===== src/rtl/tone_scheduler.sv =====
// Shares one tone divider between debounced live keys and a 16-step demo melody.
// Live keys preempt the demo, which pauses and later resumes where it stopped.
module tone_scheduler #(
    parameter int DEB_CYCLES  = 1_000_000,
    parameter int BEAT_CYCLES = 25_000_000
) (
    input  logic        clk,
    input  logic        rst,
    input  logic [7:0]  key,
    input  logic        demo_en,
    output logic [17:0] div_val,
    output logic        div_load,
    output logic        tone_on,
    output logic [1:0]  src,
    output logic [3:0]  step
);

    localparam int DW = (DEB_CYCLES > 1) ? $clog2(DEB_CYCLES) : 1;
    localparam int BW = (BEAT_CYCLES > 1) ? $clog2(BEAT_CYCLES) : 1;

    typedef enum logic [1:0] {
        IDLE = 2'b00,
        LIVE = 2'b01,
        DEMO = 2'b10
    } state_t;

    state_t          state_q, state_d;
    logic [7:0]      key_q, key_stb;
    logic [DW-1:0]   deb_cnt;
    logic [3:0]      step_q, step_d;
    logic [BW-1:0]   beat_q, beat_d;
    logic [3:0]      rom_ent;
    logic [17:0]     div_d;
    logic            tone_d;
    logic            load_d;

    function automatic logic [17:0] note_hp(input logic [2:0] n);
        case (n)
            3'd0:    note_hp = 18'd191113;
            3'd1:    note_hp = 18'd170265;
            3'd2:    note_hp = 18'd151685;
            3'd3:    note_hp = 18'd143172;
            3'd4:    note_hp = 18'd127551;
            3'd5:    note_hp = 18'd113636;
            3'd6:    note_hp = 18'd101239;
            default: note_hp = 18'd95557;
        endcase
    endfunction

    // bit3 marks a rest, bits 2:0 select the note
    function automatic logic [3:0] demo_rom(input logic [3:0] s);
        case (s)
            4'd0, 4'd3, 4'd4, 4'd7: demo_rom = 4'd0;
            4'd1, 4'd5:             demo_rom = 4'd1;
            4'd2, 4'd6, 4'd8, 4'd12: demo_rom = 4'd2;
            4'd9, 4'd13:            demo_rom = 4'd3;
            4'd10, 4'd14:           demo_rom = 4'd4;
            default:                demo_rom = 4'b1000;
        endcase
    endfunction

    function automatic logic [2:0] winner(input logic [7:0] k);
        logic [2:0] idx;
        idx = 3'd0;
        for (int i = 7; i >= 0; i--) begin
            if (k[i]) idx = 3'(i);
        end
        return idx;
    endfunction

    // Debounce: key_stb follows key_q only after it has held steady for DEB_CYCLES
    always_ff @(posedge clk) begin
        if (rst) begin
            key_q   <= 8'd0;
            key_stb <= 8'd0;
            deb_cnt <= '0;
        end else begin
            key_q <= key;
            if (key != key_q) begin
                deb_cnt <= '0;
            end else if (deb_cnt == DW'(DEB_CYCLES - 1)) begin
                key_stb <= key_q;
            end else begin
                deb_cnt <= DW'(deb_cnt + 1'b1);
            end
        end
    end

    always_comb begin
        state_d = state_q;
        step_d  = step_q;
        beat_d  = beat_q;
        case (state_q)
            IDLE: begin
                if (key_stb != 8'd0) begin
                    state_d = LIVE;
                end else if (demo_en) begin
                    state_d = DEMO;
                    step_d  = 4'd0;
                    beat_d  = '0;
                end
            end
            LIVE: begin
                // paused position is discarded once the demo is switched off
                if (!demo_en) begin
                    step_d = 4'd0;
                    beat_d = '0;
                end
                if (key_stb == 8'd0) state_d = demo_en ? DEMO : IDLE;
            end
            DEMO: begin
                if (key_stb != 8'd0) begin
                    state_d = LIVE;
                end else if (!demo_en) begin
                    state_d = IDLE;
                    step_d  = 4'd0;
                    beat_d  = '0;
                end else if (beat_q == BW'(BEAT_CYCLES - 1)) begin
                    beat_d = '0;
                    step_d = step_q + 4'd1;
                end else begin
                    beat_d = BW'(beat_q + 1'b1);
                end
            end
            default: state_d = IDLE;
        endcase
    end

    // Outputs are derived from the next state so they land together with it
    always_comb begin
        rom_ent = demo_rom(step_d);
        tone_d  = 1'b0;
        div_d   = div_val;
        case (state_d)
            LIVE: begin
                tone_d = 1'b1;
                div_d  = note_hp(winner(key_stb));
            end
            DEMO: begin
                tone_d = ~rom_ent[3];
                if (!rom_ent[3]) div_d = note_hp(rom_ent[2:0]);
            end
            default: ;
        endcase
        load_d = (div_d != div_val) || (tone_d && !tone_on);
    end

    always_ff @(posedge clk) begin
        if (rst) begin
            state_q  <= IDLE;
            step_q   <= 4'd0;
            beat_q   <= '0;
            div_val  <= 18'd0;
            tone_on  <= 1'b0;
            div_load <= 1'b0;
        end else begin
            state_q  <= state_d;
            step_q   <= step_d;
            beat_q   <= beat_d;
            div_val  <= div_d;
            tone_on  <= tone_d;
            div_load <= load_d;
        end
    end

    assign src  = state_q;
    assign step = step_q;

endmodule


===== config.mk =====
export PLATFORM = ihp-sg13g2
export DESIGN_NAME = tone_scheduler
export DESIGN_NICKNAME = d
export VERILOG_FILES = /design/src/rtl/tone_scheduler.sv
export SDC_FILE = /design/constraint.sdc
export NUM_CORES = 1
export LEC_CHECK = 0
export BUFFER_PORTS_ARGS = -buffer_cell sg13g2_buf_2
export CORE_MARGIN = 22
export CORE_UTILIZATION = 30
export CTS_BUF_LIST = sg13g2_buf_4
export DETAILED_ROUTE_END_ITERATION = 16
export PLACE_DENSITY = 0.56
export SYNTH_ARGS = -nofsm -noshare
export SYNTH_HDL_FRONTEND = slang
export SYNTH_SLANG_ARGS = --single-unit
export TNS_END_PERCENT = 20

===== constraint.sdc =====
create_clock -name clk -period 2.9 [get_ports clk]
set_clock_uncertainty 0.1 [all_clocks]
set_input_delay 0.87 -clock clk [delete_from_list [all_inputs] [get_ports clk]]
set_output_delay 0.87 -clock clk [all_outputs]
set_load 0.02 [all_outputs]

===== ihp-sg13g2_excerpts/config.mk =====
# Some lines of ihp-sg13g2/config.mk
# The design's config.mk overrides what is set with ?=.
export DONT_USE_CELLS += \
sg13g2_lgcp_1 \
sg13g2_sighold \
sg13g2_slgcp_1 \
sg13g2_dfrbp_2
export MIN_ROUTING_LAYER    ?= Metal2
export MAX_ROUTING_LAYER    ?= Metal5

===== ihp-sg13g2_excerpts/tech.lef =====
# Some lines of ihp-sg13g2/lef/sg13g2_tech.lef
LAYER Metal1
  TYPE ROUTING ;
  DIRECTION HORIZONTAL ;
  PITCH 0.42 ;
  WIDTH 0.16 ;
END Metal1
LAYER Metal2
  TYPE ROUTING ;
  DIRECTION VERTICAL ;
  PITCH 0.48 ;
  WIDTH 0.20 ;
END Metal2
LAYER Metal3
  TYPE ROUTING ;
  DIRECTION HORIZONTAL ;
  PITCH 0.42 ;
  WIDTH 0.20 ;
END Metal3
LAYER Metal4
  TYPE ROUTING ;
  DIRECTION VERTICAL ;
  PITCH 0.48 ;
  WIDTH 0.20 ;
END Metal4
LAYER Metal5
  TYPE ROUTING ;
  DIRECTION HORIZONTAL ;
  PITCH 0.42 ;
  WIDTH 0.20 ;
END Metal5
# Some lines of ihp-sg13g2/lef/sg13g2_stdcell.lef
SITE CoreSite
  CLASS CORE ;
  SIZE 0.48 BY 3.78 ;
END CoreSite

===== ihp-sg13g2_excerpts/setRC.tcl =====
# Some lines of ihp-sg13g2/setRC.tcl
# Resistance in kohm and capacitance in pF, per um of wire. Final timing uses extracted values instead.
set_layer_rc -layer Metal2 -resistance 2.53519E-03 -capacitance 1.69121E-04
set_layer_rc -layer Metal3 -resistance 1.54329E-03 -capacitance 1.82832E-04
set_layer_rc -layer Metal4 -resistance 6.31424E-04 -capacitance 1.66454E-04
set_layer_rc -layer Metal5 -resistance 6.84051E-04 -capacitance 8.57431E-05
set_wire_rc -signal -resistance 2.07259E-03 -capacitance 1.73072E-04
set_wire_rc -clock -resistance 2.48603E-03 -capacitance 1.44812E-04

===== ihp-sg13g2_excerpts/cells.lib =====
/* Excerpt of the cell library that the flow read, with its values unchanged. Cells: for some kinds
   of gate, the type with the most total area after synthesis (run 1). It also covers part of the
   worst setup path after synthesis (run 1). Delay tables are given for some arcs of that path, cut
   to the rows and columns near its slews and loads. Where several tables fit an arc's edges, the
   slowest sets its delay; tables that set no delay on this path are left out. Further tables are
   examples, with their first few index points only. Other cells, attributes and tables are omitted.
   */
/* ihp-sg13g2/lib/sg13g2_stdcell_typ_1p20V_25C.lib */
library (sg13g2_stdcell_typ_1p20V_25C) {
  delay_model : table_lookup;
  capacitive_load_unit (1,pf);
  leakage_power_unit : "1pW";
  time_unit : "1ns";
  voltage_unit : "1V";
  nom_temperature : 25;
  nom_voltage : 1.2;
  operating_conditions (sg13g2_stdcell_typ_1p20V_25C) {
    process : 1;
    temperature : 25;
    voltage : 1.2;
  }
  power_lut_template (POWER_7x7ds1) {
    variable_1 : input_transition_time;
    variable_2 : total_output_net_capacitance;
  }
  lu_table_template (TIMING_DELAY_7x7ds1) {
    variable_1 : input_net_transition;
    variable_2 : total_output_net_capacitance;
  }
  power_lut_template (passive_POWER_7x1ds1) {
    variable_1 : input_transition_time;
  }
  cell (sg13g2_a21o_1) {
    area : 12.7008;
    pin (X) {
      direction : "output";
      function : "((A1*A2)+B1)";
      max_capacitance : 0.3;
      timing () {
        related_pin : "B1";
        timing_sense : positive_unate;
        timing_type : combinational;
        when : "(A1 * !A2)";
        cell_rise (TIMING_DELAY_7x7ds1) {
          index_1 ("0.0186, 0.0966");
          index_2 ("0.001, 0.0234, 0.039");
          values ( \
            "0.0528939, 0.119182, 0.162454", \
            "0.0869486, 0.154797, 0.198204" \
          );
        }
      }
    }
    pin (A1) {
      direction : "input";
      capacitance : 0.00271758;
    }
    pin (A2) {
      direction : "input";
      capacitance : 0.00280734;
    }
    pin (B1) {
      direction : "input";
      capacitance : 0.00263163;
    }
  }
  cell (sg13g2_a21oi_1) {
    area : 9.072;
    cell_leakage_power : 114.477;
    pin (Y) {
      direction : "output";
      function : "!((A1*A2)+B1)";
      max_capacitance : 0.3;
    }
    pin (A1) {
      direction : "input";
      capacitance : 0.00301392;
    }
    pin (A2) {
      direction : "input";
      capacitance : 0.00304949;
    }
    pin (B1) {
      direction : "input";
      capacitance : 0.00287829;
    }
  }
  cell (sg13g2_and3_1) {
    area : 12.7008;
    pin (X) {
      direction : "output";
      function : "(A*B*C)";
      max_capacitance : 0.3;
      timing () {
        related_pin : "C";
        timing_sense : positive_unate;
        timing_type : combinational;
        cell_rise (TIMING_DELAY_7x7ds1) {
          index_1 ("0.0186, 0.0966");
          index_2 ("0.001, 0.0234");
          values ( \
            "0.102966, 0.178324", \
            "0.132, 0.208011" \
          );
        }
      }
    }
    pin (A) {
      direction : "input";
      capacitance : 0.00253572;
    }
    pin (B) {
      direction : "input";
      capacitance : 0.00251441;
    }
    pin (C) {
      direction : "input";
      capacitance : 0.00252248;
    }
  }
  cell (sg13g2_buf_2) {
    area : 9.072;
    pin (X) {
      direction : "output";
      function : "A";
      max_capacitance : 0.6;
      timing () {
        related_pin : "A";
        timing_sense : positive_unate;
        timing_type : combinational;
        cell_rise (TIMING_DELAY_7x7ds1) {
          index_1 ("0.0186, 0.0966");
          index_2 ("0.001, 0.0468");
          values ( \
            "0.0560683, 0.126202", \
            "0.0935084, 0.164723" \
          );
        }
      }
    }
    pin (A) {
      direction : "input";
      capacitance : 0.00261926;
    }
  }
  cell (sg13g2_dfrbpq_1) {
    area : 48.9888;
    cell_leakage_power : 510.516;
    pin (Q) {
      direction : "output";
      function : "IQ";
      max_capacitance : 0.3;
    }
    pin (CLK) {
      direction : "input";
      capacitance : 0.00276968;
      internal_power () {
        rise_power (passive_POWER_7x1ds1) {
          index_1 ("0.0186, 0.0966");
          values ( \
            "0.0110468, 0.0106605" \
          );
        }
      }
    }
    pin (D) {
      direction : "input";
      capacitance : 0.00141962;
    }
    pin (RESET_B) {
      direction : "input";
      capacitance : 0.00508666;
    }
    ff (IQ,IQN) {
      clear : "RESET_B'";
      clocked_on : "CLK";
      next_state : "D";
    }
  }
  cell (sg13g2_nand4_1) {
    area : 10.8864;
    pin (Y) {
      direction : "output";
      function : "!(A*B*C*D)";
      max_capacitance : 0.3;
      timing () {
        related_pin : "D";
        timing_sense : negative_unate;
        timing_type : combinational;
        cell_fall (TIMING_DELAY_7x7ds1) {
          index_1 ("0.0186, 0.0966, 0.174");
          index_2 ("0.001, 0.0234");
          values ( \
            "0.0829563, 0.26089", \
            "0.108794, 0.289985", \
            "0.1265, 0.313436" \
          );
        }
      }
    }
    pin (A) {
      direction : "input";
      capacitance : 0.00287103;
    }
    pin (B) {
      direction : "input";
      capacitance : 0.00301034;
    }
    pin (C) {
      direction : "input";
      capacitance : 0.00302907;
    }
    pin (D) {
      direction : "input";
      capacitance : 0.00299934;
    }
  }
  cell (sg13g2_nor2_1) {
    area : 7.2576;
    cell_leakage_power : 82.9235;
    pin (Y) {
      direction : "output";
      function : "!(A+B)";
      max_capacitance : 0.3;
      timing () {
        related_pin : "B";
        timing_sense : negative_unate;
        timing_type : combinational;
        cell_rise (TIMING_DELAY_7x7ds1) {
          index_1 ("0.0186, 0.0966, 0.174");
          index_2 ("0.001, 0.0234");
          values ( \
            "0.0354437, 0.167884", \
            "0.0583183, 0.203188", \
            "0.0706742, 0.236449" \
          );
        }
      }
      internal_power () {
        related_pin : "B";
        rise_power (POWER_7x7ds1) {
          index_1 ("0.0186, 0.0966, 0.174");
          index_2 ("0.001, 0.0234, 0.039");
          values ( \
            "0.00214703, 0.00254861, 0.00255102", \
            "0.00206685, 0.00230515, 0.00233929", \
            "0.00221496, 0.00228389, 0.00230219" \
          );
        }
      }
    }
    pin (A) {
      direction : "input";
      capacitance : 0.00304068;
    }
    pin (B) {
      direction : "input";
      capacitance : 0.00291906;
    }
  }
  cell (sg13g2_xnor2_1) {
    area : 14.5152;
    cell_leakage_power : 194.767;
    pin (Y) {
      direction : "output";
      function : "!(A^B)";
      max_capacitance : 0.3;
      timing () {
        related_pin : "B";
        timing_sense : positive_unate;
        timing_type : combinational;
        when : "A";
        cell_fall (TIMING_DELAY_7x7ds1) {
          index_1 ("0.0186, 0.0966");
          index_2 ("0.001, 0.0234");
          values ( \
            "0.0719399, 0.16319", \
            "0.103958, 0.197621" \
          );
        }
      }
    }
    pin (A) {
      direction : "input";
      capacitance : 0.00562179;
    }
    pin (B) {
      direction : "input";
      capacitance : 0.00508831;
    }
  }
}

**Word level (Yosys, flattened, before mapping)**

Memories as Yosys holds them, arrays and structs flattened.
Index checks and enable logic that the tools add are counted.

- Add/sub/neg operators: 3
- Multipliers: 0
- Divide/modulo/power cells: 0
- Order comparisons: 0
- Equality and inequality tests: 24
- Shift operators: 0
- Muxes and demuxes: 35
- Bitwise operators: 2
- Reductions and logical operators: 12

Operator list:

| cell | number |
|---|---|
| $pmux 18 s7 | 2 |
| $mux 25 | 6 |
| $pmux 25 s3 | 1 |
| $pmux 18 s2 | 1 |
| $mux 3 | 9 |
| $add 25x1->25 const B | 1 |
| $eq 25x25->1 const B | 1 |
| $mux 4 | 6 |
| $add 20x1->20 const B | 1 |
| $eq 20x20->1 const B | 1 |
| $eq 3x3->1 const B | 6 |
| $mux 18 | 1 |
| $ne 18x18->1 | 1 |
| $eq 3x2->1 const B | 4 |
| $mux 2 | 6 |
| $pmux 4 s3 | 1 |
| $logic_not 8->1 | 1 |
| $ne 2x2->1 const B | 4 |
| $ne 8x8->1 | 1 |
| $reduce_bool 8->1 | 1 |
| $eq 3x1->1 const B | 2 |
| $logic_not 3->1 | 2 |
| $pmux 2 s3 | 1 |
| $reduce_and 5->1 | 1 |
| 12 further kinds | 15 |

- Bits in registers: 87
- Bits in latches: 0
- Memory bits (writable): 0
- ROM bits: 64
- Bits of input ports: 11
- Output and inout bits: 26
- Logic and storage cells: 86
- Memories kept: 1

Memory list:

| name | depth | bits a word | rd ports | clocked after Yosys merged registers in | write ports | RTL line | RTL |
|---|---|---|---|---|---|---|---|
| (no name shown) | 16 | 4 | 1 | 0 | 0 | 52 | `case (s)` |

**Logic depth before layout (Yosys ltp)**

Gate-level depths: netlist (run 1).

- Word-level depth: 14
- Depth in mapped cells: 16
- Depth with buffers taken out: 11

**Worst setup path before layout (run 1)**

No wires, ideal clock.

- Path kind: input to register
- Start point: input port demo_en
- End point: register beat_q[13]
- Setup time: 0.122 ns
- Arrival time: 2.481 ns
- Data required time: 2.678 ns
- Path slack: 0.197 ns
- Cell stages on the path: 16
- Path buffers: 5
- Cell sequence: buf_2 > nor2_1 > and2_1 > buf_1 > a21o_1 > buf_2 > and2_1 > buf_2 > nor2b_1 > and2_1 > and3_1 > buf_2 > nand4_1 > or2_1 > xnor2_1 > nor2_1

- Word-level cells in the longest chain between the ends: 3
- Elaborated cells on any way between the ends: 6

Ends and longest elaborated chain:

| item | RTL line | RTL |
|---|---|---|
| start, declared | 10 | `input logic demo_en,` |
| $mux 25 | 114 | `end else if (!demo_en) begin` |
| $mux 25 | 112 | `if (key_stb != 8'd0) begin` |
| $pmux 25 s3 | 93 | `case (state_q)` |
| end signal, assigned | 159 | `beat_q <= beat_d;` |
| end, declared | 31 | `logic [BW-1:0] beat_q, beat_d;` |

Parallel ways exist; a longest one is shown, timed or not. The select of a mux whose other input is x is not followed.
A chain may end at the register's enable or synchronous reset.

**Worst setup path in the final report (run 1)**

- Start point: input port demo_en
- End point: register div_load

- Word-level cells in the longest chain between the ends: 10
- Elaborated cells on any way between the ends: 31

Ends and longest elaborated chain:

| item | RTL line | RTL |
|---|---|---|
| $mux 4 (on tied branches) | 114, 97 |  |
| $mux 4 (on tied branches) | 112, 95 |  |
| $pmux 4 s3 | 93 |  |
| $mem_v2 16x4 | -- |  |
| $eq 3x3->1 (tied with other cells) | 38 | `case (n)` |
| $pmux 18 s7 | 38 |  |
| $mux 18 | 141 | `if (!rom_ent[3]) div_d = note_hp(rom_ent[2:0]);` |
| $pmux 18 s2 | 134 | `case (state_d)` |
| $ne 18x18->1 | 145 | `load_d = (div_d != div_val) \|\| (tone_d && !tone_on);` |
| $logic_or 1x1->1 * | 145 |  |
| end signal, assigned | 162 | `div_load <= load_d;` |
| end, declared | 12 | `output logic div_load,` |

Every way passes the cells marked *; elsewhere a longest branch is shown, timed or not.

**Use of the excerpt's cells after synthesis (run 1)**

Cells by type:

| cell type | number | area of all instances (µm²) |
|---|---|---|
| dfrbpq_1 | 87 | 4262.0 |
| nor2_1 | 100 | 725.8 |
| a21oi_1 | 53 | 480.8 |
| xnor2_1 | 33 | 479.0 |
| nand4_1 | 20 | 217.7 |
| buf_2 | 23 | 208.7 |
| a21o_1 | 14 | 177.8 |
| and3_1 | 9 | 114.3 |
| other types (30) | 396 | 3915.1 |
| total | 735 | 10581.2 |

**Slew, load and delay along the worst setup path after synthesis (run 1)**

No wires, ideal clock.

- Path kind: input to register
- Input arrival: 0.8700 ns

Arcs:

| cell type | arc | edge in and out | input slew (ns) | output load (pF) | cell delay (ns) | output arrival (ns) |
|---|---|---|---|---|---|---|
| buf_2 | A -> X | fall -> fall | 0.0000 | 0.0307 | 0.0921 | 0.9621 |
| nor2_1 | B -> Y | fall -> rise | 0.0584 | 0.0088 | 0.0952 | 1.0573 |
| and2_1 | B -> X | rise -> rise | 0.0956 | 0.0023 | 0.1054 | 1.1627 |
| buf_1 | A -> X | rise -> rise | 0.0274 | 0.0142 | 0.0921 | 1.2548 |
| a21o_1 | B1 -> X | rise -> rise | 0.0672 | 0.0027 | 0.0791 | 1.3339 |
| buf_2 | A -> X | rise -> rise | 0.0284 | 0.0246 | 0.0970 | 1.4309 |
| and2_1 | B -> X | rise -> rise | 0.0611 | 0.0027 | 0.0928 | 1.5237 |
| buf_2 | A -> X | rise -> rise | 0.0261 | 0.0167 | 0.0838 | 1.6075 |
| nor2b_1 | B_N -> Y | rise -> rise | 0.0458 | 0.0077 | 0.1229 | 1.7304 |
| and2_1 | B -> X | rise -> rise | 0.1040 | 0.0108 | 0.1342 | 1.8646 |
| and3_1 | C -> X | rise -> rise | 0.0580 | 0.0027 | 0.1233 | 1.9879 |
| buf_2 | A -> X | rise -> rise | 0.0316 | 0.0144 | 0.0830 | 2.0708 |
| nand4_1 | D -> Y | rise -> fall | 0.0415 | 0.0073 | 0.1410 | 2.2118 |
| or2_1 | B -> X | fall -> fall | 0.1237 | 0.0051 | 0.1379 | 2.3497 |
| xnor2_1 | B -> Y | fall -> fall | 0.0363 | 0.0028 | 0.0868 | 2.4365 |
| nor2_1 | B -> Y | fall -> rise | 0.0400 | 0.0014 | 0.0442 | 2.4807 |

- Arrival time: 2.4807 ns
- Data required time: 2.6778 ns
- Path slack: 0.1971 ns

==> impl_metrics.toml, run 1 <==
[timing]
slew_violations = 0
fin_crit_sh_pct = 87.5
hold_violations = 0
rsz0062_at_grt = "no"
tns_ns = 0
fmax_mhz = 394
setup_viol = 0
maxSlewHeadroom_pct = 82.4
drv_fanout = 1
period_minus_slack_ns = 2.54
worstMarginPinSlew_ns = 0.442

[worst_setup_path]
reg2reg_depth = 12
cp-start-kind = "primary input"
reg2reg_slack_ns = 0.39
cpMaxStageDelayCell = "a221oi_1"
crit_path_max_incr_delay_ns = 0.26
required_ns = 2.98
r2r-end = "div_load"
crit_path_end_kind = "flop"
cp_num_buf_inv = 3
r2r_start = "key_stb[0]"
cp_data_arrival_time_ns = 2.62
crit_end = "div_load"
setup.worst_path.start = "demo_en"
crit_type = "in -> reg"
path_depth = 13
cp_cell_sequence = "buf_2, inv_1, nand3_1, and3_2, a221oi_1, buf_1, nand3b_1, a21oi_1, o21ai_1, nand4_1, nor4_2, and4_1, a21oi_2"
critical-path-top-delay-family = "simple AND/OR/NAND/NOR gates"
path_max_fanout = 7

[clocking]
cts_buffer_depth = 2
htreeDepth = 4
insertion_delay_ns = 0.30
postCtsHoldBufs = 0
clkTransAtPathRegs_ns = 0.05
cts_tree = "built"
cts_resized = 0
cts_buffers = 17
root_buffer = "buf_4"
postCtsSetupRepairBufs = 0
clock_sinks = 87

[die]
tapCellCount = 0
die_w_um = 232
initial_core_util_pct = 30.4
die_y_um = 232
dieArea_sq_um = 53700
ioPinCount = 37
fp.coreArea_sq_um = 34800
rows = 49

[synthesis]
synth_cells = 735
synth.avg_cell_area_sq_um = 14.4
yosysWarnings = 1
ys_seq_area_share_pct = 40.3
netlist-cell-type-count = 38
mappedNetlistArea_sq_um = 10600
synth_seq_cells = 87

[detailed_routing]
drt-total-wl_mm = 21.8
drcViolationCount = 0
firstDrtPassIters = 4
viasPerCell = 6.06
vias = 5282
postRouteAntennaNets = 0
wl_per_cell_um = 25.0
first_iter_violations = 255

[layout]
finish.utilization_pct = 33.4
multi_input_area_sq_um = 5570
area_delta_synth_final_pct = 9.74
diodes = 0
final_nets = 876
finalNonFillerCells = 872
drive_above_1_share_pct = 7.80
ff_latch_area_sq_um = 4260
n_fill_cell = 2370

[power]
irDropWorstVdd_uv = 2720
leakagePower_nw = 1470
power_density_nw_per_um2 = 196

[place]
dp.cells = 846
hpwlAfterDp_mm = 17.2
gp_congestion = 0.496
io_buffer_count = 36

[run_status]
violations = "max-fanout violations"
status = "finished, violations left"

[grt]
grt_max_degree = 17
grt_pass1_wl_mm = 34.4
grt_usage_pct = 5.45
grt_pass1_vias = 5473
overflow = 0
grt_antenna_before_repair = 0

[flow_run]
drv_cap = 0

[min_path]
min-delay-path-class = "reg -> reg"
## worst register-to-register path: cells and delay by family, from the launching register on
family                 cells  stage delay [ns]
and+or+nand+nor            7             1.32
buffers and inverters      1             0.23
AOI/OAI and AO/OA          4             0.51
DFF                        1             0.24
## how the worst min path moves through the flow
stage               depth (start not counted)           to   startpoint  slack [ns]
finish                                      2  deb_cnt[19]  deb_cnt[19]        0.22
global route                                2  deb_cnt[19]  deb_cnt[19]        0.25
CTS                                         2  deb_cnt[19]  deb_cnt[19]        0.23
detailed placement                          2  deb_cnt[19]  deb_cnt[19]        0.21
global placement                            2  deb_cnt[19]  deb_cnt[19]        0.21
floorplan                                   2  deb_cnt[19]  deb_cnt[19]        0.20
## sequential cells by signal (all words and copies together), names as in the netlist, 2 cells and up
name / count
key_q: 8
deb_cnt: 20
step: 4
beat_q: 25
src: 2
key_stb: 8
div_val: 18
## metrics by stage
step	hold WS [ns]	power, mW	setup slack, ns	cell area [sq um]
after CTS	0.231	2.31	0.439	11600
after global routing	0.248	2.36	0.190	11600
final	0.224	2.28	0.362	11600
after floorplan	0.198	1.74	0.197	11200
after global placement	0.214	1.79	0.0746	11300
after detailed placement	0.213	1.78	0.105	11300
## logic make-up after synthesis
kind of cell | share of synthesized area (%)
xor+xnor | 7.13
buf+inv | 7.05
mux | 1.54
flops | 40.3
other cells | 0.0686
compound gates | 14.3
simple gates | 29.6
## cells in the final DEF, fill, tap and decap left out, types with 9 or more instances in the layout
| cell | instances |
|---|---|
| a22oi_1 | 11 |
| nand2b_1 | 16 |
| buf_2 | 37 |
| nor4_1 | 15 |
| o21ai_1 | 49 |
| nor2_1 | 100 |
| tiehi | 87 |
| nor3_1 | 18 |
| a21o_1 | 14 |
| buf_1 | 50 |
| nand3_1 | 30 |
| inv_1 | 38 |
| xnor2_1 | 33 |
| dfrbpq_1 | 87 |
| buf_4 | 17 |
| nand2_1 | 56 |
| nor2b_1 | 28 |
| xor2_1 | 19 |
| a221oi_1 | 17 |
| mux2_1 | 9 |
| nand4_1 | 20 |
| and2_1 | 19 |
| a21oi_1 | 53 |
| and3_1 | 9 |
## where the power goes
group | switching (mW) | total, mW | internal [mW]
clock network | 0.294 | 0.519 | 0.224
registers | 0.0131 | 1.64 | 1.63
logic | 0.0766 | 0.118 | 0.0414
## per-layer routing
layer	routed length, um	vias up	track usage (%)
Metal4	804	5	0.0569
Metal1	-	2765	-
Metal5	53	-	0
Metal2	10700	2368	12.7
Metal3	10300	144	9.38
## final cells by class
type	count	area share, %
multi-input combinational	556	47.9
timing repair buffer	87	6.02
sequential	87	36.7
inverter	29	1.36
clock inverter	9	0.422
tie	87	5.44
clock buffer	17	2.12
## synth_stat cells
cell type / number / area (sq um)
nand2_1: 56 / 406
and4_1: 4 / 58.1
nor2_2: 1 / 10.9
a22oi_1: 11 / 119
and2_1: 19 / 172
nor4_2: 4 / 87.1
buf_2: 23 / 209
a221oi_1: 17 / 247
and3_2: 1 / 12.7
nand4_1: 20 / 218
buf_1: 30 / 218
or3_1: 6 / 76.2
and3_1: 9 / 114
and4_2: 1 / 16.3
inv_1: 29 / 158
nor2_1: 100 / 726
o21ai_1: 49 / 445
nor2b_1: 28 / 254
nor3_1: 18 / 163
a21o_1: 14 / 178
nand3_1: 30 / 272
buf_4: 8 / 116
buf_16: 1 / 45.4
nor4_1: 15 / 163
nand2b_1: 16 / 145
dfrbpq_1: 87 / 4260
a21oi_2: 2 / 29.0
tiehi: 1 / 7.26
nor3_2: 2 / 32.7
nand3b_1: 5 / 63.5
xnor2_1: 33 / 479
or4_1: 4 / 58.1
nand2_2: 2 / 21.8
a21oi_1: 53 / 481
a21o_2: 1 / 14.5
or2_1: 7 / 63.5
mux2_1: 9 / 163
xor2_1: 19 / 276
Power figures use the tool's default switching activity.
==> run 2, diff against run 1 <==
- MAX_ROUTING_LAYER: not set -> Metal4
==> run 2 against run 1 <==
The flow still finishes with violations (max-fanout violations). First-iteration DRC count grew 7.8%. Via count is 0.32% lower. Setup slack gained 0.0011 ns. Fmax about the same. Total power about the same. Largest cell class unchanged. Highest routed layer is now Metal4.
==> impl_metrics.toml, run 2 (synthesis results as in run 1) <==
[layout]
drive_above_1_share_pct = 7.80
reg_top3 = "beat_q (25), deb_cnt (20), div_val (18)"
final_nets = 876
diodes = 0
final_common_cell = "nor2_1"
largest_register_ffs = 25
final_cell_mix = "nor2_1 (100), dfrbpq_1 (87), tiehi (87)"
area_delta_synth_final_pct = 9.74
regMostFlops = "beat_q"

[worst_setup_path]
required_ns = 2.98
cp_cell_sequence = "buf_2, buf_1, nand4_1, nor3_2, a221oi_1, buf_1, nand4_1, nand2_1, a22oi_1, nand4_1, nor4_2, and4_1, a21oi_2"
cp_data_arrival_time_ns = 2.62
cp-start-kind = "primary input"
path_max_fanout = 7
reg2reg_depth = 12
cpMostUsedCell = "nand4_1"
critical-path-top-delay-family = "simple AND/OR/NAND/NOR gates"
cp_num_buf_inv = 3
reg2reg_slack_ns = 0.40
crit_path_end_kind = "flop"
cpMaxStageDelayCell = "and4_1"
r2r_start = "key_stb[5]"
r2r-end = "div_load"
crit_type = "in -> reg"
crit_path_max_incr_delay_ns = 0.19

[min_path]
min-delay-path-class = "reg -> reg"
whs_path_depth = 2
hold_end = "deb_cnt[19]"
min_from = "deb_cnt[19]"

[clocking]
clkTransAtPathRegs_ns = 0.05
cts_buffer_depth = 2
postCtsHoldBufs = 0
htreeDepth = 4
postCtsSetupRepairBufs = 0
insertion_delay_ns = 0.30
cts_tree = "built"
cts_buffers = 17
cts_resized = 0
clock_sinks = 87
root_buffer = "buf_4"

[detailed_routing]
wl_per_cell_um = 25.0
drt-total-wl_mm = 21.8
postRouteAntennaNets = 0
vias = 5265
firstDrtPassIters = 5
metal4_length_um = 870
drcViolationCount = 0
viasPerCell = 6.04
dr.max_layer_used = "Metal4"
wl_metal2_mm = 10.6
first_iter_violations = 275
metal3_length_mm = 10.3

[run_status]
status = "finished, violations left"
violations = "max-fanout violations"

[grt]
grt_pass1_vias = 5486
grt_usage_pct = 7.57
overflow = 0
grt_max_degree = 17
grt_pass1_wl_mm = 34.6
grt_antenna_before_repair = 0

[die]
ioPinCount = 37
dieArea_sq_um = 53700
die_w_um = 232
die_y_um = 232
rows = 49
fp.coreArea_sq_um = 34800
initial_core_util_pct = 30.4
tapCellCount = 0

[flow_run]
drv_cap = 0

[power]
fin_total_pwr_mw = 2.28
power_density_nw_per_um2 = 196
switchingPower_mw = 0.383
p_seq_share_pct = 72.1
sw_frac_of_total_pct = 16.8
power.internal_mw = 1.90
leakagePower_nw = 1470
combPwrFrac_pct = 5.2
pwr-share-clk_pct = 22.7
irDropWorstVdd_uv = 2740

[timing]
fin_crit_sh_pct = 87.5
slew_violations = 0
drv_fanout = 1
worstMarginPinSlew_ns = 0.438
setup_viol = 0
rsz0062_at_grt = "no"
maxSlewHeadroom_pct = 82.5
fmax_mhz = 394
tns_ns = 0
period_minus_slack_ns = 2.54
hold_violations = 0

[place]
io_buffer_count = 36
gp_congestion = 0.617
hpwlAfterDp_mm = 17.2
-- run 2: cell counts in the layout (fill, tap and decap cells not counted) --
Identical to the previous run, type by type.
-- run 2: final cells by class --
cell class,count,area [sq um]
clock buffer,17,247
clock inverter,9,49.0
fill,2370,23100
inverter,29,158
multi-input combinational,556,5570
sequential,87,4260
tie,87,631
timing repair buffer,87,699
-- run 2: power by group through the flow --
stage | registers (mW) | clock network, mW | logic (mW)
6_report | 1.65 | 0.518 | 0.118
2_1_floorplan | 1.67 | 0 | 0.0765
3_5_place_dp | 1.67 | 0 | 0.117
4_1_cts | 1.64 | 0.551 | 0.117
3_3_place_gp | 1.67 | 0 | 0.118
5_1_grt | 1.64 | 0.588 | 0.133
-- run 2: worst max path at each step --
| stage | from | to | depth (start not counted) |
|---|---|---|---|
| after global routing | key_stb[6] | div_load | 12 |
| after CTS | key_stb[0] | div_load | 12 |
| after floorplan | demo_en | beat_q[13] | 16 |
| after global placement | demo_en | div_load | 13 |
| after detailed placement | demo_en | div_load | 13 |
| final | demo_en | div_load | 13 |
-- run 2: metrics by stage --
| stage | setup slack [ns] | instance area, sq um | util, % | hold WS [ns] | cells |
|---|---|---|---|---|---|
| finish | 0.363 | 11600 | 33.4 | 0.225 | 872 |
| global route | 0.187 | 11600 | 33.4 | 0.248 | 872 |
| detailed placement | 0.105 | 11300 | 32.6 | 0.213 | 846 |
| floorplan | 0.197 | 11200 | - | 0.198 | 821 |
| CTS | 0.439 | 11600 | 33.4 | 0.231 | 872 |
| global placement | 0.0746 | 11300 | 32.6 | 0.214 | 846 |
-- run 2: worst register-to-register path: cells and delay by family, from the launching register on --
family	cells	stage delay (ns)
simple gates	7	1.31
compound gates	4	0.50
flops	1	0.24
buf+inv	1	0.23
-- run 2: metal layers --
metal	vias up	track usage (%)
Metal5	-	-
Metal4	0	0.0650
Metal3	137	9.38
Metal2	2361	12.7
Metal1	2767	-
==> run 3, diff against run 2 <==
- CORE_ASPECT_RATIO: not set -> 1.1
==> run 3 against run 2 <==
The flow still finishes with violations (max-fanout violations). Critical path depth unchanged. Fmax is 1.3% lower. Core utilization increased by 0.35 points. Global-route usage is 0.36 points higher. Register-to-register slack got worse by 0.06 ns. Sequential power barely moved. Combinational power about the same. Clock power increased by 1%. Largest cell class unchanged.
==> impl_metrics.toml, run 3 (synthesis results as in run 1) <==
[die]
fp.coreArea_sq_um = 34400
die_w_um = 223
tapCellCount = 0
rows = 51
dieArea_sq_um = 53800
die_y_um = 241
initial_core_util_pct = 30.7
ioPinCount = 37

[timing]
period_minus_slack_ns = 2.57
hold_violations = 0
maxSlewHeadroom_pct = 83.2
setup_viol = 0
slew_violations = 0
rsz0062_at_grt = "no"
worstMarginPinSlew_ns = 0.421
fin_crit_sh_pct = 88.7
drv_fanout = 1
tns_ns = 0
fmax_mhz = 389

[grt]
grt_pass1_wl_mm = 35.5
grt_pass1_vias = 5458
grt_antenna_before_repair = 0
overflow = 0
grt_max_degree = 17
grt_usage_pct = 7.93

[layout]
drive_above_1_share_pct = 7.81
largest_register_ffs = 25
area_delta_synth_final_pct = 9.81
diodes = 0
reg_top3 = "beat_q (25), deb_cnt (20), div_val (18)"
finish.utilization_pct = 33.8
regMostFlops = "beat_q"
final_common_cell = "nor2_1"
final_cell_mix = "nor2_1 (100), dfrbpq_1 (87), tiehi (87)"
final_nets = 875
n_fill_cell = 2347

[worst_setup_path]
cpMaxStageDelayCell = "nor4_1"
setup.worst_path.start = "demo_en"
cp_cell_sequence = "buf_2, nor2_1, and2_1, nor4_1, a221oi_1, buf_1, a21o_2, o21ai_1, nand3b_1, nand4_1, nor4_2, and4_1, a21oi_2"
path_max_fanout = 8
cp-start-kind = "primary input"
crit_path_max_incr_delay_ns = 0.20
required_ns = 2.98
crit_type = "in -> reg"
r2r_start = "key_stb[1]"
cp_num_buf_inv = 2
critical-path-top-delay-family = "simple AND/OR/NAND/NOR gates"
cp_data_arrival_time_ns = 2.65
crit_path_end_kind = "flop"

[clocking]
insertion_delay_ns = 0.30
cts_resized = 0
cts_tree = "built"
htreeDepth = 4
postCtsHoldBufs = 0
cts_buffers = 17
postCtsSetupRepairBufs = 0
cts_buffer_depth = 2
root_buffer = "buf_4"
clkTransAtPathRegs_ns = 0.05
clock_sinks = 87

[run_status]
violations = "max-fanout violations"
status = "finished, violations left"

[place]
gp_congestion = 0.631
io_buffer_count = 36
hpwlAfterDp_mm = 17.6

[detailed_routing]
wl_metal2_mm = 11.5
drcViolationCount = 0
metal4_length_mm = 1.11
vias = 5286
drt-total-wl_mm = 22.4
wl_per_cell_um = 25.8
metal3_length_mm = 9.85
postRouteAntennaNets = 0
dr.max_layer_used = "Metal4"
viasPerCell = 6.07
first_iter_violations = 308
firstDrtPassIters = 5

[min_path]
min-delay-path-class = "reg -> reg"
min_from = "deb_cnt[18]"

[power]
irDropWorstVdd_uv = 2250
leakagePower_nw = 1450
power_density_nw_per_um2 = 197

[flow_run]
drv_cap = 0
## run 3: power by group
part           switching, mW  internal (mW)  total (mW)
logic                 0.0764         0.0409       0.117
clock network          0.300          0.224       0.525
registers             0.0138           1.63        1.65
## run 3: worst register-to-register path, delay by kind of cell, from the launching register on
family	cells	stage delay, ns
flip-flops	1	0.26
AO/OA/AOI/OAI	6	0.94
AND/OR/NAND/NOR	4	0.94
buffers and inverters	1	0.20
## run 3: worst paths after layout
check / end / slack (ns) / cells after the start
worst max register to register: div_load / 0.34 / 11
worst min-delay path: deb_cnt[18] / 0.22 / 2
worst max-delay path: div_load / 0.33 / 13
worst min register to register: deb_cnt[18] / 0.22 / 2
## run 3: area by class of cell
| class | count | area [sq um] | area share (%) |
|---|---|---|---|
| tie cells | 87 | 631 | 5.43 |
| clock inverters | 9 | 49.0 | 0.422 |
| flip-flops and latches | 87 | 4260 | 36.7 |
| repair buffers | 86 | 706 | 6.07 |
| inverters | 29 | 158 | 1.36 |
| clock buffers | 17 | 247 | 2.12 |
| multi-input cells | 556 | 5570 | 47.9 |
## run 3: metal layers
metal / vias to the layer above / track usage [%]
Metal1: 2768 / -
Metal2: 2361 / 14.2
Metal3: 157 / 9.11
Metal4: 0 / 0.204
Metal5: - / -
## run 3: per-stage QoR
stage / cells / cell area, sq um / total power [mW] / setup WS [ns] / hold WS, ns
6_report: 871 / 11600 / 2.29 / 0.329 / 0.224
5_1_grt: 871 / 11600 / 2.38 / 0.142 / 0.240
4_1_cts: 871 / 11600 / 2.32 / 0.381 / 0.230
3_5_place_dp: 845 / 11300 / 1.78 / 0.0636 / 0.214
3_3_place_gp: 845 / 11300 / 1.79 / 0.102 / 0.213
2_1_floorplan: 821 / 11200 / 1.74 / 0.197 / 0.198
